$ cat src/rtl/afifo_pkg.sv
// Shared definitions for the byte-in/word-out async FIFO and its write-side scheduler.
package afifo_pkg;

    localparam int AFIFO_DSIZE = 8;
    localparam int AFIFO_RATIO = 4;

    typedef enum logic [1:0] {
        ST_IDLE  = 2'd0,
        ST_BURST = 2'd1,
        ST_PAD   = 2'd2
    } wr_state_e;

endpackage

$ cat src/rtl/rr_arbiter.sv
// Combinational round-robin arbiter: searches req starting at ptr, wrapping, first hit wins.
module rr_arbiter #(
    parameter int N  = 4,
    parameter int IW = $clog2(N)
) (
    input  logic [N-1:0]  req,
    input  logic [IW-1:0] ptr,
    output logic [N-1:0]  grant_oh,
    output logic [IW-1:0] grant_idx,
    output logic          any
);

    logic [IW-1:0] cand;

    always_comb begin
        grant_oh  = '0;
        grant_idx = '0;
        any       = 1'b0;
        cand      = '0;
        for (int i = 0; i < N; i++) begin
            cand = IW'((int'(ptr) + i) % N);
            if (!any && req[cand]) begin
                any            = 1'b1;
                grant_idx      = cand;
                grant_oh[cand] = 1'b1;
            end
        end
    end

endmodule

$ cat src/rtl/afifo_wr_sched.sv
// Round-robin write scheduler: grants one byte source an atomic BURST-beat slot on the
// afifo write port, padding the slot with PAD_BYTE if the source stalls too long.
module afifo_wr_sched
    import afifo_pkg::*;
#(
    parameter int             N_REQ    = 4,
    parameter int             DW       = AFIFO_DSIZE,
    parameter int             BURST    = AFIFO_RATIO,
    parameter int             TIMEOUT  = 16,
    parameter logic [DW-1:0]  PAD_BYTE = '0,
    parameter int             CNT_W    = 16
) (
    input  logic                     clk,
    input  logic                     rst,
    input  logic [N_REQ-1:0]         s_valid,
    input  logic [N_REQ*DW-1:0]      s_data,
    output logic [N_REQ-1:0]         s_ready,
    input  logic                     fifo_wfull,
    output logic                     fifo_wren,
    output logic [DW-1:0]            fifo_wdata,
    output logic [$clog2(N_REQ)-1:0] grant_id,
    output logic                     busy,
    output logic [CNT_W-1:0]         pad_cnt,
    output logic [1:0]               state_dbg
);

    localparam int IW = $clog2(N_REQ);
    localparam int BW = (BURST > 1) ? $clog2(BURST) : 1;
    localparam int TW = (TIMEOUT > 1) ? $clog2(TIMEOUT) : 1;
    localparam logic [BW-1:0] BEAT_LAST = BW'(BURST - 1);
    localparam logic [TW-1:0] IDLE_LAST = TW'(TIMEOUT - 1);
    localparam logic [IW-1:0] SRC_LAST  = IW'(N_REQ - 1);

    wr_state_e        state, state_nx;
    logic [IW-1:0]    rr_ptr, rr_ptr_nx, grant_nx;
    logic [N_REQ-1:0] grant_oh, grant_oh_nx;
    logic [BW-1:0]    beat_cnt, beat_nx;
    logic [TW-1:0]    idle_cnt, idle_nx;
    logic [CNT_W-1:0] pad_nx;
    logic [IW-1:0]    next_src;

    logic [N_REQ-1:0] arb_oh;
    logic [IW-1:0]    arb_idx;
    logic             arb_any;

    rr_arbiter #(.N(N_REQ), .IW(IW)) u_arb (
        .req       (s_valid),
        .ptr       (rr_ptr),
        .grant_oh  (arb_oh),
        .grant_idx (arb_idx),
        .any       (arb_any)
    );

    assign next_src  = (grant_id == SRC_LAST) ? '0 : grant_id + 1'b1;
    assign state_dbg = state;

    always_ff @(posedge clk) begin
        if (rst) begin
            state    <= ST_IDLE;
            rr_ptr   <= '0;
            grant_id <= '0;
            grant_oh <= '0;
            beat_cnt <= '0;
            idle_cnt <= '0;
            pad_cnt  <= '0;
        end else begin
            state    <= state_nx;
            rr_ptr   <= rr_ptr_nx;
            grant_id <= grant_nx;
            grant_oh <= grant_oh_nx;
            beat_cnt <= beat_nx;
            idle_cnt <= idle_nx;
            pad_cnt  <= pad_nx;
        end
    end

    // idle_cnt only charges cycles where the FIFO could have accepted but the source had nothing.
    always_comb begin
        state_nx    = state;
        rr_ptr_nx   = rr_ptr;
        grant_nx    = grant_id;
        grant_oh_nx = grant_oh;
        beat_nx     = beat_cnt;
        idle_nx     = idle_cnt;
        pad_nx      = pad_cnt;
        case (state)
            ST_IDLE: begin
                beat_nx = '0;
                idle_nx = '0;
                if (arb_any) begin
                    state_nx    = ST_BURST;
                    grant_nx    = arb_idx;
                    grant_oh_nx = arb_oh;
                end
            end
            ST_BURST: begin
                if (fifo_wren) begin
                    idle_nx = '0;
                    if (beat_cnt == BEAT_LAST) begin
                        state_nx  = ST_IDLE;
                        beat_nx   = '0;
                        rr_ptr_nx = next_src;
                    end else begin
                        beat_nx = beat_cnt + 1'b1;
                    end
                end else if (!fifo_wfull) begin
                    if (idle_cnt == IDLE_LAST) begin
                        state_nx = ST_PAD;
                        idle_nx  = '0;
                    end else begin
                        idle_nx = idle_cnt + 1'b1;
                    end
                end
            end
            ST_PAD: begin
                if (fifo_wren) begin
                    if (beat_cnt == BEAT_LAST) begin
                        state_nx  = ST_IDLE;
                        beat_nx   = '0;
                        rr_ptr_nx = next_src;
                        pad_nx    = (pad_cnt == '1) ? pad_cnt : pad_cnt + 1'b1;
                    end else begin
                        beat_nx = beat_cnt + 1'b1;
                    end
                end
            end
            default: state_nx = ST_IDLE;
        endcase
    end

    // Handshake: a beat moves when s_valid[i] & s_ready[i]; ready is offered only to the
    // granted source and only while the FIFO has room, so wren can never hit a full FIFO.
    always_comb begin
        s_ready    = '0;
        fifo_wren  = 1'b0;
        fifo_wdata = '0;
        busy       = 1'b0;
        case (state)
            ST_BURST: begin
                busy       = 1'b1;
                s_ready    = grant_oh & {N_REQ{!fifo_wfull}};
                fifo_wren  = |(s_valid & grant_oh) & !fifo_wfull;
                fifo_wdata = s_data[int'(grant_id)*DW +: DW];
            end
            ST_PAD: begin
                busy       = 1'b1;
                fifo_wren  = !fifo_wfull;
                fifo_wdata = PAD_BYTE;
            end
            default: ;
        endcase
    end

endmodule

$ cat config.mk
export PLATFORM = asap7
export DESIGN_NAME = afifo_wr_sched
export DESIGN_NICKNAME = d
export VERILOG_FILES = /design/src/rtl/afifo_pkg.sv /design/src/rtl/rr_arbiter.sv /design/src/rtl/afifo_wr_sched.sv
export SDC_FILE = /design/constraint.sdc
export NUM_CORES = 1
export LEC_CHECK = 0
export ABC_AREA = 1
export BUFFER_PORTS_ARGS = -buffer_cell BUFx2_ASAP7_75t_R
export CORE_ASPECT_RATIO = 1.25
export CORE_MARGIN = 1.2
export CORE_UTILIZATION = 56
export CORNER = TC
export CTS_CLUSTER_SIZE = 14
export DETAILED_ROUTE_END_ITERATION = 6
export PLACE_DENSITY = 0.81
export SYNTH_ARGS = -nofsm -noshare
export SYNTH_HDL_FRONTEND = slang
export SYNTH_SLANG_ARGS = --single-unit
$ cat constraint.sdc
# times in ps, capacitances in fF
create_clock -name clk -period 380 [get_ports clk]
set_input_delay 38 -clock clk [delete_from_list [all_inputs] [get_ports clk]]
set_output_delay 38 -clock clk [all_outputs]
set_load 1 [all_outputs]
==> results of run 1 <==
synth_stat cells (2+ instances only):
| library cell | instances |
|---|---|
| NAND2x1 | 53 |
| INVx1 | 51 |
| OA21x2 | 46 |
| AOI21x1 | 38 |
| NOR2x1 | 38 |
| DFFHQNx1 | 32 |
| OAI21x1 | 21 |
| AND3x1 | 11 |
| XOR2x2 | 11 |
| AND2x2 | 8 |
| BUFx2 | 8 |
| AO21x1 | 7 |
| NOR2x2 | 7 |
| NAND3x1 | 6 |
| AND4x1 | 3 |
| INVx2 | 3 |
| NAND2x2 | 3 |
| BUFx12f | 2 |
| INVx4 | 2 |
| NOR3x1 | 2 |
power by group:
| part | switching, µW | total [µW] | internal (µW) |
|---|---|---|---|
| Combinational | 142 | 263 | 121 |
| Clock | 35.9 | 76.0 | 40.1 |
| Sequential | 13.7 | 134 | 120 |
cells in the final DEF (no fill, tap or decap), drive strengths merged:
cell / n
BUF: 84
INV: 58
NAND2: 56
OA21: 46
NOR2: 45
AOI21: 38
DFFHQN: 32
OAI21: 21
AND3: 11
XOR2: 11
AND2: 8
AO21: 7
NAND3: 6
AND4: 3
NOR3: 2
AOI22: 1
OR4: 1
OR3: 1
XNOR2: 1
AOI221: 1
worst paths after layout:
path                                                 end  slack (ps)
worst min register to register  pad_cnt[15]$_SDFFE_PP0P_          58
worst min-delay path             pad_cnt[3]$_SDFFE_PP0P_          26
worst max register to register  pad_cnt[15]$_SDFFE_PP0P_          46
worst max-delay path            pad_cnt[15]$_SDFFE_PP0P_          46
layout make-up:
class                           count  area share (%)
Multi-Input combinational cell    259           57.06
Sequential cell                    32           19.48
Timing Repair Buffer               76           11.69
Inverter                           58           5.782
Tap cell                           68           4.139
Clock buffer                        8           1.856
sequential cells by signal (all words and copies together) (netlist names):
signal     flops
grant_oh       4
grant_id       2
beat_cnt       2
state_dbg      2
idle_cnt       4
rr_ptr         2
pad_cnt       16
logic make-up (layout without fill, tap and decap cells):
group | Yosys count | after routing | synth area share [%]
compound gates | 114 | 114 | 30.75
buf+inv | 70 | 142 | 10.08
xor+xnor | 12 | 12 | 4.755
simple gates | 133 | 133 | 31.53
flops | 32 | 32 | 22.88
through the flow:
step	util (%)	cell area [µm²]	total power, µW	std cells	hold slack [ps]
after floorplan	-	40.78	356.3	361	55.10
after global routing	69.03	47.91	491.0	501	27.67
after detailed placement	67.75	47.02	403.2	493	58.90
after global placement	67.75	47.02	401.3	493	56.91
after CTS	69.03	47.91	475.3	501	28.27
final	69.03	47.91	473.3	501	25.89
layer usage:
layer	wire length, µm	part of all wire (%)
M2	268	33
M3	425	53
M4	60	7.4
M5	52	6.5
M6	0	0
M7	0	0
==> flow_summary.json, run 1 <==
{
  "outcome": "complete, no violations",
  "async_reset_ff_share_pct": 0,
  "ctsResizeCount": 0,
  "crit_type": "flop to flop",
  "syn_area_um2": 40.78,
  "use_m3_pct": 18.78,
  "endpoint_kind": "flop",
  "setup_viol": 0,
  "drc": 0,
  "dr.pass1.iters": 2,
  "areaGrowthSynthToFinish_pct": 17.48,
  "gp_congestion": 0.5675,
  "rr_startpoint": "pad_cnt[0]$_SDFFE_PP0P_",
  "clock_latency_ps": 53,
  "dp_hpwl_um": 668.5,
  "grt_max_degree": 21,
  "wl_per_cell_um": 1.609,
  "leakagePower_uw": 0.04281,
  "fin_nets": 471,
  "min_path_type": "input pin to flop",
  "grt_pass1_wl_um": 1341,
  "hold-path-cell-count": 2,
  "crit_cells": 10,
  "io_buffer_count": 72,
  "crit_fanout": 15,
  "globalRouteOverflowTotal": 0,
  "synth_top_area_share_pct": 22.88,
  "cpMaxStageDelayCell": "DFFHQNx1",
  "synth_area_leaders": "DFFHQNx1 23%, OA21x2 12%, NAND2x1 11%",
  "path_buf_inv": 1,
  "syn_area_per_cell_um2": 0.1130,
  "max_cap_viol_count": 0,
  "cpMostUsedCell": "NOR2x2",
  "start_kind": "flop",
  "postCtsHoldBufs": 0,
  "cts_tree": "done",
  "wl_um": 806,
  "yosysSeqAreaShare_pct": 22.88,
  "row_count": 34,
  "cts_buffers": 5,
  "die_area_um2": 119.8,
  "min_period_ps": 333.9,
  "cts-root-buf": "BUFx2",
  "die_y_um": 11.94,
  "avgViaCountPerCell": 6.216,
  "worst_hold_startpoint": "rst",
  "rsz0062_at_grt": "no",
  "io_pins": 73,
  "finalCritPeriodShare_pct": 87.86,
  "path_clk_slew_ps": 36,
  "use_m2_pct": 16.64,
  "ys_warn_count": 1,
  "finalWorstSetupSlack_ps": 46.11,
  "maxSlewViolCount": 0,
  "die_w_um": 10.03,
  "cts.sinks": 32,
  "critPathMaxStageDelay_ps": 77,
  "hold_violations": 0,
  "grt_usage_pct": 8.551,
  "worstMarginPinSlew_ps": 168.2,
  "preCtsSetupSlack_ps": 49.70,
  "initial_utilization_pct": 58.76,
  "r2r_cells": 10,
  "synth_ff_type": "DFFHQNx1",
  "critical_path_required_ps": 417,
  "synth_area_leader_cell": "DFFHQNx1",
  "grt_use_m4_pct": 2.180,
  "multi_input_area_um2": 27.34,
  "top_usage_layer": "M3",
  "fin_worst_skew_ps": 4.624,
  "power_density_nw_per_um2": 9878,
  "startpoint": "pad_cnt[0]$_SDFFE_PP0P_",
  "post-cts-setup-buffers": 0,
  "fillers": 401,
  "grt_pass1_vias": 3108,
  "drtAntennaViolNets": 0,
  "fin_tns_setup_ps": 0,
  "ys_ff_latch": 32,
  "synthCells": 361,
  "ys_types": 29,
  "cp_top_family": "simple AND/OR/NAND/NOR gates",
  "crit_chain": "NOR2x2, NAND2x2, NOR2x2, NAND2x2, INVx1, NAND2x1, NOR2x1, NOR2x2, NAND2x1, AOI21x1",
  "antenna_cells": 0,
  "peakVddDrop_v": 0.002943,
  "seq_area_um2": 9.331,
  "core_area_um2": 69.40,
  "drt_iter0_drc": 47,
  "cts_max_path_buffers": 2,
  "max-slew-margin-rel_pct": 47.42,
  "cp.arrival_ps": 371,
  "timing.fmax_mhz": 2995,
  "drive_gt1_share_pct": 38.34,
  "ctsHtreeMaxLevel": 2,
  "vias": 3114,
  "mappedNetlistNets": 400
}
No activity file was read; power rests on OpenSTA's default activity.
==> inputs of run 2 (changes only) <==
Settings changed: ABC_AREA 1 to 0, CORE_UTILIZATION 56 to 53, PLACE_DENSITY 0.81 to 0.8, SKIP_CTS_REPAIR_TIMING set to 1.
==> run 2 against run 1 <==
  * Non-clock buffer count decreased by 3
  * Flip-flop and latch count unchanged
  * Worst setup slack got worse by 29 ps
  * Clock skew increased by 1.6 ps
  * Critical path depth decreased by 5
  * Register-to-register slack improved by 23 ps
  * Count of clock-buffer cells in the layout decreased by 1
  * Combinational power decreased by 28%
  * Clock power increased by 8.3%
  * Critical path type is now flop to primary output
  * Largest cell class unchanged
==> flow_summary.json, run 2 <==
{
  "outcome": "complete, no violations",
  "crit_type": "flop to primary output",
  "worst_hold_startpoint": "rst",
  "grt_max_degree": 29,
  "yosysMostFrequentCell": "DFFHQNx1",
  "min_period_ps": 363.3,
  "regMostFlops": "pad_cnt",
  "largest_reg_flops": 16,
  "hold-path-cell-count": 2,
  "peakVddDrop_v": 0.002383,
  "top_layer_used": "M5",
  "cpMaxStageDelayCell": "DFFHQNx1",
  "areaGrowthSynthToFinish_pct": 21.28,
  "ys_types": 35,
  "finalCritPeriodShare_pct": 95.61,
  "dp.cells": 398,
  "final_cell_mix": "78 x BUFx2, 32 x DFFHQNx1, 31 x AO21x1, 29 x INVx1, 22 x AND2x2",
  "syn_area_um2": 32.41,
  "fin_cells": 406,
  "cp.arrival_ps": 325,
  "path_buf_inv": 2,
  "avgViaCountPerCell": 6.929,
  "die_area_um2": 104.7,
  "dp_hpwl_um": 541.9,
  "grt_pass1_wl_um": 1157,
  "power_frac_clock_pct": 20.0,
  "max_cap_viol_count": 0,
  "rr_startpoint": "pad_cnt[2]$_SDFFE_PP0P_",
  "fin_nets": 382,
  "total_power_uw": 412.1,
  "cts_tree": "done",
  "path_clk_slew_ps": 36,
  "grt_pass1_vias": 2628,
  "critPathMaxStageDelay_ps": 88,
  "core_area_um2": 57.85,
  "synth_ff_type": "DFFHQNx1",
  "drt_iter0_drc": 62,
  "crit_chain": "INVx1, AO21x1, OR2x2, OA211x2, BUFx2",
  "synthXorXnorAreaFrac_pct": 2.969,
  "wl_um": 702,
  "m4WireLength_um": 81,
  "die_w_um": 9.394,
  "io_buffer_count": 72,
  "cp_top_family": "flip-flops",
  "switching_share_pct": 35.96,
  "antenna_cells": 0,
  "vias": 2813,
  "hold_violations": 0,
  "combPwrFrac_pct": 45.8,
  "internal-power_uw": 263.9,
  "max-slew-margin-rel_pct": 43.56,
  "crit_fanout": 17,
  "row_count": 31,
  "timing.fmax_mhz": 2752,
  "power_density_nw_per_um2": 10480,
  "worst-r2r-setup-slack_ps": 69,
  "yosysSeqAreaShare_pct": 28.79,
  "wl_per_cell_um": 1.729,
  "synth_top_area_share_pct": 28.79,
  "utilization_pct": 67.94,
  "synth_area_leader_cell": "DFFHQNx1",
  "rsz0062_at_grt": "no",
  "r2r_cells": 5,
  "p_sw_uw": 148.2,
  "io_pins": 73,
  "ys_ff_latch": 32,
  "synthCells": 279,
  "dr.pass1.iters": 4,
  "synth_compound_area_share_pct": 30.68,
  "ctsHtreeMaxLevel": 2,
  "synth_comb_area_leader": "compound AO/OA/AOI/OAI gates",
  "preCtsSetupSlack_ps": 69.99,
  "hold_end": "pad_cnt[5]$_SDFFE_PP0P_",
  "start_kind": "flop",
  "drive_gt1_share_pct": 46.80,
  "min_path_type": "input pin to flop",
  "drtAntennaViolNets": 0,
  "grt_usage_pct": 8.315,
  "seqPwrFrac_pct": 34.2,
  "ys_warn_count": 1,
  "synthSimpleGateAreaFrac_pct": 29.46,
  "finalWorstSetupSlack_ps": 16.66,
  "leakagePower_uw": 0.03561,
  "rr_endpoint": "pad_cnt[3]$_SDFFE_PP0P_",
  "gp_congestion": 0.5661,
  "clock_latency_ps": 54,
  "mappedNetlistNets": 318,
  "synth_area_leaders": "DFFHQNx1 29%, AO21x1 8.4%, OA211x2 7.2%",
  "cts_max_path_buffers": 2,
  "fin_worst_skew_ps": 6.200,
  "maxSlewViolCount": 0,
  "setup_viol": 0,
  "syn_area_per_cell_um2": 0.1162,
  "drc": 0,
  "cts_buffers": 5,
  "cts.sinks": 32,
  "synthAdderAreaFrac_pct": 0,
  "worstMarginPinSlew_ps": 180.6,
  "critical_path_required_ps": 342,
  "fin_tns_setup_ps": 0,
  "synthTopCellsByCount": "32 x DFFHQNx1, 31 x AO21x1, 29 x INVx1",
  "routed-wl-m3_um": 340,
  "globalRouteOverflowTotal": 0,
  "final_common_cell": "BUFx2",
  "cts-root-buf": "BUFx2",
  "async_reset_ff_share_pct": 0,
  "initial_utilization_pct": 56.02,
  "endpoint_kind": "primary output",
  "wirelength_m2_um": 247,
  "largestRegisters": "pad_cnt x16, grant_oh x4, idle_cnt x4",
  "die_y_um": 11.14
}
[run 2: cell types whose count changed after synthesis, sizes merged, moves of 6 or more]
cell,delta
AND2,+14
AO21,+24
AOI21,-35
INV,-27
NAND2,-38
NAND3,-6
NOR2,-35
OA21,-36
OA211,+20
OAI21,-11
OR2,+11
OR3,+11
OR4,+9
XOR2,-8
[run 2: worst max path at each step]
stage / slack [ps] / endpoint / cells after the start / from
after floorplan: 89 / pad_cnt[15]$_SDFFE_PP0P_ / 5 / pad_cnt[2]$_SDFFE_PP0P_
after global placement: 73 / pad_cnt[3]$_SDFFE_PP0P_ / 5 / pad_cnt[2]$_SDFFE_PP0P_
after detailed placement: 70 / pad_cnt[3]$_SDFFE_PP0P_ / 5 / pad_cnt[2]$_SDFFE_PP0P_
after CTS: 17 / fifo_wdata[0] / 5 / grant_id[0]$_SDFFE_PP0P_
after global routing: 3 / fifo_wdata[0] / 5 / grant_id[0]$_SDFFE_PP0P_
final: 17 / fifo_wdata[0] / 5 / grant_id[0]$_SDFFE_PP0P_
[run 2: worst register-to-register path: stages (launching register included)]
cell and delay (ps):
DFFHQNx1 71, OR4x1 56, OR4x2 61, OAI21x1 55, OA21x2 39, OA21x2 21
[run 2: cell type report]
type | count | area, µm²
clock buffer | 7 | 0.8748
clock inverter | 1 | 0.1021
fill | 318 | 18.55
inverter | 31 | 1.400
multi-input combinational | 200 | 20.46
sequential | 32 | 9.331
tap | 62 | 1.808
timing repair buffer | 73 | 5.336
[run 2: cells by family after synthesis]
kind of cell	after synthesis
xor+xnor	6
buf+inv	47
compound gates	89
flops	32
simple gates	105
[run 2: metal layers]
layer | track usage [%] | up-vias
M2 | 17.35 | 1470
M3 | 16.83 | 190
M1 | - | 1114
M6 | 0 | 0
M5 | 2.935 | 0
M7 | 0 | -
M4 | 3.243 | 39
[run 2: per-stage QoR]
stage	area, µm²	hold slack [ps]
final	39.31	1.110
after global routing	39.31	0.5360
after CTS	39.31	1.979
after detailed placement	38.33	58.21
after global placement	38.33	58.13
after floorplan	32.41	55.15
[run 2: power groups by stage]
stage                     Clock, µW  Sequential (µW)  Combinational, µW
after floorplan                   0              131                169
after global placement            0              146                187
after detailed placement          0              146                189
after CTS                      82.3              141                189
after global routing           85.9              143                199
final                          82.3              141                189
==> inputs of run 3 (changes only) <==
Settings changed: BUFFER_PORTS_ARGS -buffer_cell BUFx2_ASAP7_75t_R to unset, CAP_MARGIN set to 20, CORE_UTILIZATION 53 to 63, DONT_BUFFER_PORTS set to 1, PLACE_DENSITY 0.8 to 0.79.
==> run 3 against run 2 <==
  * Hold slack better by 2.1 ps
  * Worst setup slack better by 27 ps
  * Die area is 12% lower
  * Critical path type unchanged
==> flow_summary.json, run 3 (synthesis gave the netlist of run 2 again) <==
{
  "areaGrowthSynthToFinish_pct": 4.814,
  "min_period_ps": 336.1,
  "drtAntennaViolNets": 0,
  "cts.sinks": 32,
  "final_common_cell": "DFFHQNx1",
  "die_y_um": 10.42,
  "row_count": 29,
  "fin_worst_skew_ps": 5.423,
  "drc": 0,
  "timing.fmax_mhz": 2975,
  "path_clk_slew_ps": 30,
  "io_pins": 73,
  "cts_buffers": 5,
  "avgViaCountPerCell": 7.515,
  "cts_max_path_buffers": 2,
  "outcome": "complete, no violations",
  "power_frac_clock_pct": 17.1,
  "start_kind": "flop",
  "top_layer_used": "M5",
  "clock_latency_ps": 52,
  "hold_violations": 0,
  "grt_pass1_wl_um": 1026,
  "critPathMaxStageDelay_ps": 84,
  "initial_utilization_pct": 64.96,
  "antenna_cells": 0,
  "dr.pass1.iters": 2,
  "rsz0062_at_grt": "no",
  "rr_endpoint": "pad_cnt[15]$_SDFFE_PP0P_",
  "path_buf_inv": 1,
  "worstSetupEndpoint": "fifo_wdata[6]",
  "gp_congestion": 0.5356,
  "maxSlewViolCount": 0,
  "grt_max_degree": 29,
  "routed-wl-m3_um": 296,
  "worstMarginPinSlew_ps": 185.2,
  "die_area_um2": 91.84,
  "regMostFlops": "pad_cnt",
  "rr_startpoint": "pad_cnt[2]$_SDFFE_PP0P_",
  "crit_cells": 4,
  "max-slew-margin-rel_pct": 42.13,
  "die_w_um": 8.815,
  "drive_gt1_share_pct": 33.70,
  "core_area_um2": 49.89,
  "r2r_cells": 6,
  "leakagePower_uw": 0.02881,
  "crit_fanout": 17,
  "total_power_uw": 365.6,
  "finalCritPeriodShare_pct": 88.46,
  "vias": 2510,
  "cts-root-buf": "BUFx2",
  "cp_top_family": "flip-flops",
  "startpoint": "grant_id[0]$_SDFFE_PP0P_",
  "fillers": 275,
  "peakVddDrop_v": 0.002344,
  "seqPwrFrac_pct": 38.4,
  "endpoint_kind": "primary output",
  "max_cap_viol_count": 0,
  "cp.arrival_ps": 298,
  "p_sw_uw": 136.1,
  "globalRouteOverflowTotal": 0,
  "wl_per_cell_um": 1.955,
  "setup_viol": 0,
  "drt_iter0_drc": 68,
  "m4WireLength_um": 83,
  "power_density_nw_per_um2": 10760,
  "fin_nets": 314,
  "largestRegisters": "pad_cnt x16, grant_oh x4, idle_cnt x4",
  "combPwrFrac_pct": 44.5,
  "final_cell_mix": "32 x DFFHQNx1, 31 x AO21x1, 29 x INVx1, 22 x AND2x2, 20 x OA211x2",
  "crit_type": "flop to primary output",
  "grt_usage_pct": 8.521,
  "crit_chain": "INVx1, AO21x1, OR2x2, OA211x2",
  "io_buffer_count": 0,
  "dp_hpwl_um": 496.8,
  "min_path_type": "input pin to flop",
  "ctsHtreeMaxLevel": 2,
  "grt_pass1_vias": 2227,
  "wirelength_m2_um": 221,
  "internal-power_uw": 229.5,
  "worst-r2r-setup-slack_ps": 59,
  "wl_um": 653,
  "cpMaxStageDelayCell": "DFFHQNx1",
  "switching_share_pct": 37.22,
  "fin_tns_setup_ps": 0,
  "largest_reg_flops": 16,
  "critical_path_required_ps": 342,
  "cts_tree": "done"
}
-- run 3: changes by cell type in the layout (fill, tap and decap cells not counted) --
cell and delta:
BUFx2 -68, BUFx10 +1, BUFx24 -1, INVx3 +1
INVx5 -1
-- run 3: power by group through the flow --
stage               clock network [µW]  registers, µW  logic [µW]
CTS                               63.1            140         162
finish                            62.6            141         163
floorplan                            0            131         169
detailed placement                   0            145         162
global placement                     0            145         161
global route                      66.3            142         170
-- run 3: layout make-up --
class | instances | area, µm² | share of cell area [%]
clock inverters | 1 | 0.07290 | 0.2146
clock buffers | 7 | 0.6415 | 1.888
repair buffers | 5 | 0.3791 | 1.116
flip-flops and latches | 32 | 9.331 | 27.47
well taps | 58 | 1.691 | 4.979
inverters | 31 | 1.400 | 4.120
multi-input cells | 200 | 20.46 | 60.21
-- run 3: worst min-delay path by stage --
stage | cells past startpoint | slack [ps] | end | from
after detailed placement | 1 | 34 | pad_cnt[15]$_SDFFE_PP0P_ | rst
after global placement | 1 | 34 | pad_cnt[15]$_SDFFE_PP0P_ | rst
after CTS | 1 | -29 | pad_cnt[15]$_SDFFE_PP0P_ | rst
final | 2 | 3 | pad_cnt[5]$_SDFFE_PP0P_ | rst
after floorplan | 1 | 55 | pad_cnt[15]$_SDFFE_PP0P_ | pad_cnt[15]$_SDFFE_PP0P_
after global routing | 2 | 2 | pad_cnt[5]$_SDFFE_PP0P_ | rst
-- run 3: metal layers --
layer / track usage [%] / vias to the layer above
M7: 0 / -
M6: 0 / 0
M5: 4.142 / 0
M4: 3.894 / 48
M3: 16.38 / 189
M2: 17.37 / 1295
M1: - / 978
-- run 3: per-stage QoR --
step / instances / setup slack, ps / cell area (µm²) / hold slack (ps) / util, %
after floorplan: 279 / 88.54 / 32.41 / 55.15 / -
after global placement: 322 / 71.63 / 32.97 / 33.53 / 66.07
final: 334 / 43.87 / 33.97 / 3.214 / 68.09
after global routing: 334 / 29.78 / 33.97 / 1.742 / 68.09
after CTS: 330 / 43.86 / 33.68 / -28.76 / 67.50
after detailed placement: 322 / 70.02 / 32.97 / 34.31 / 66.07
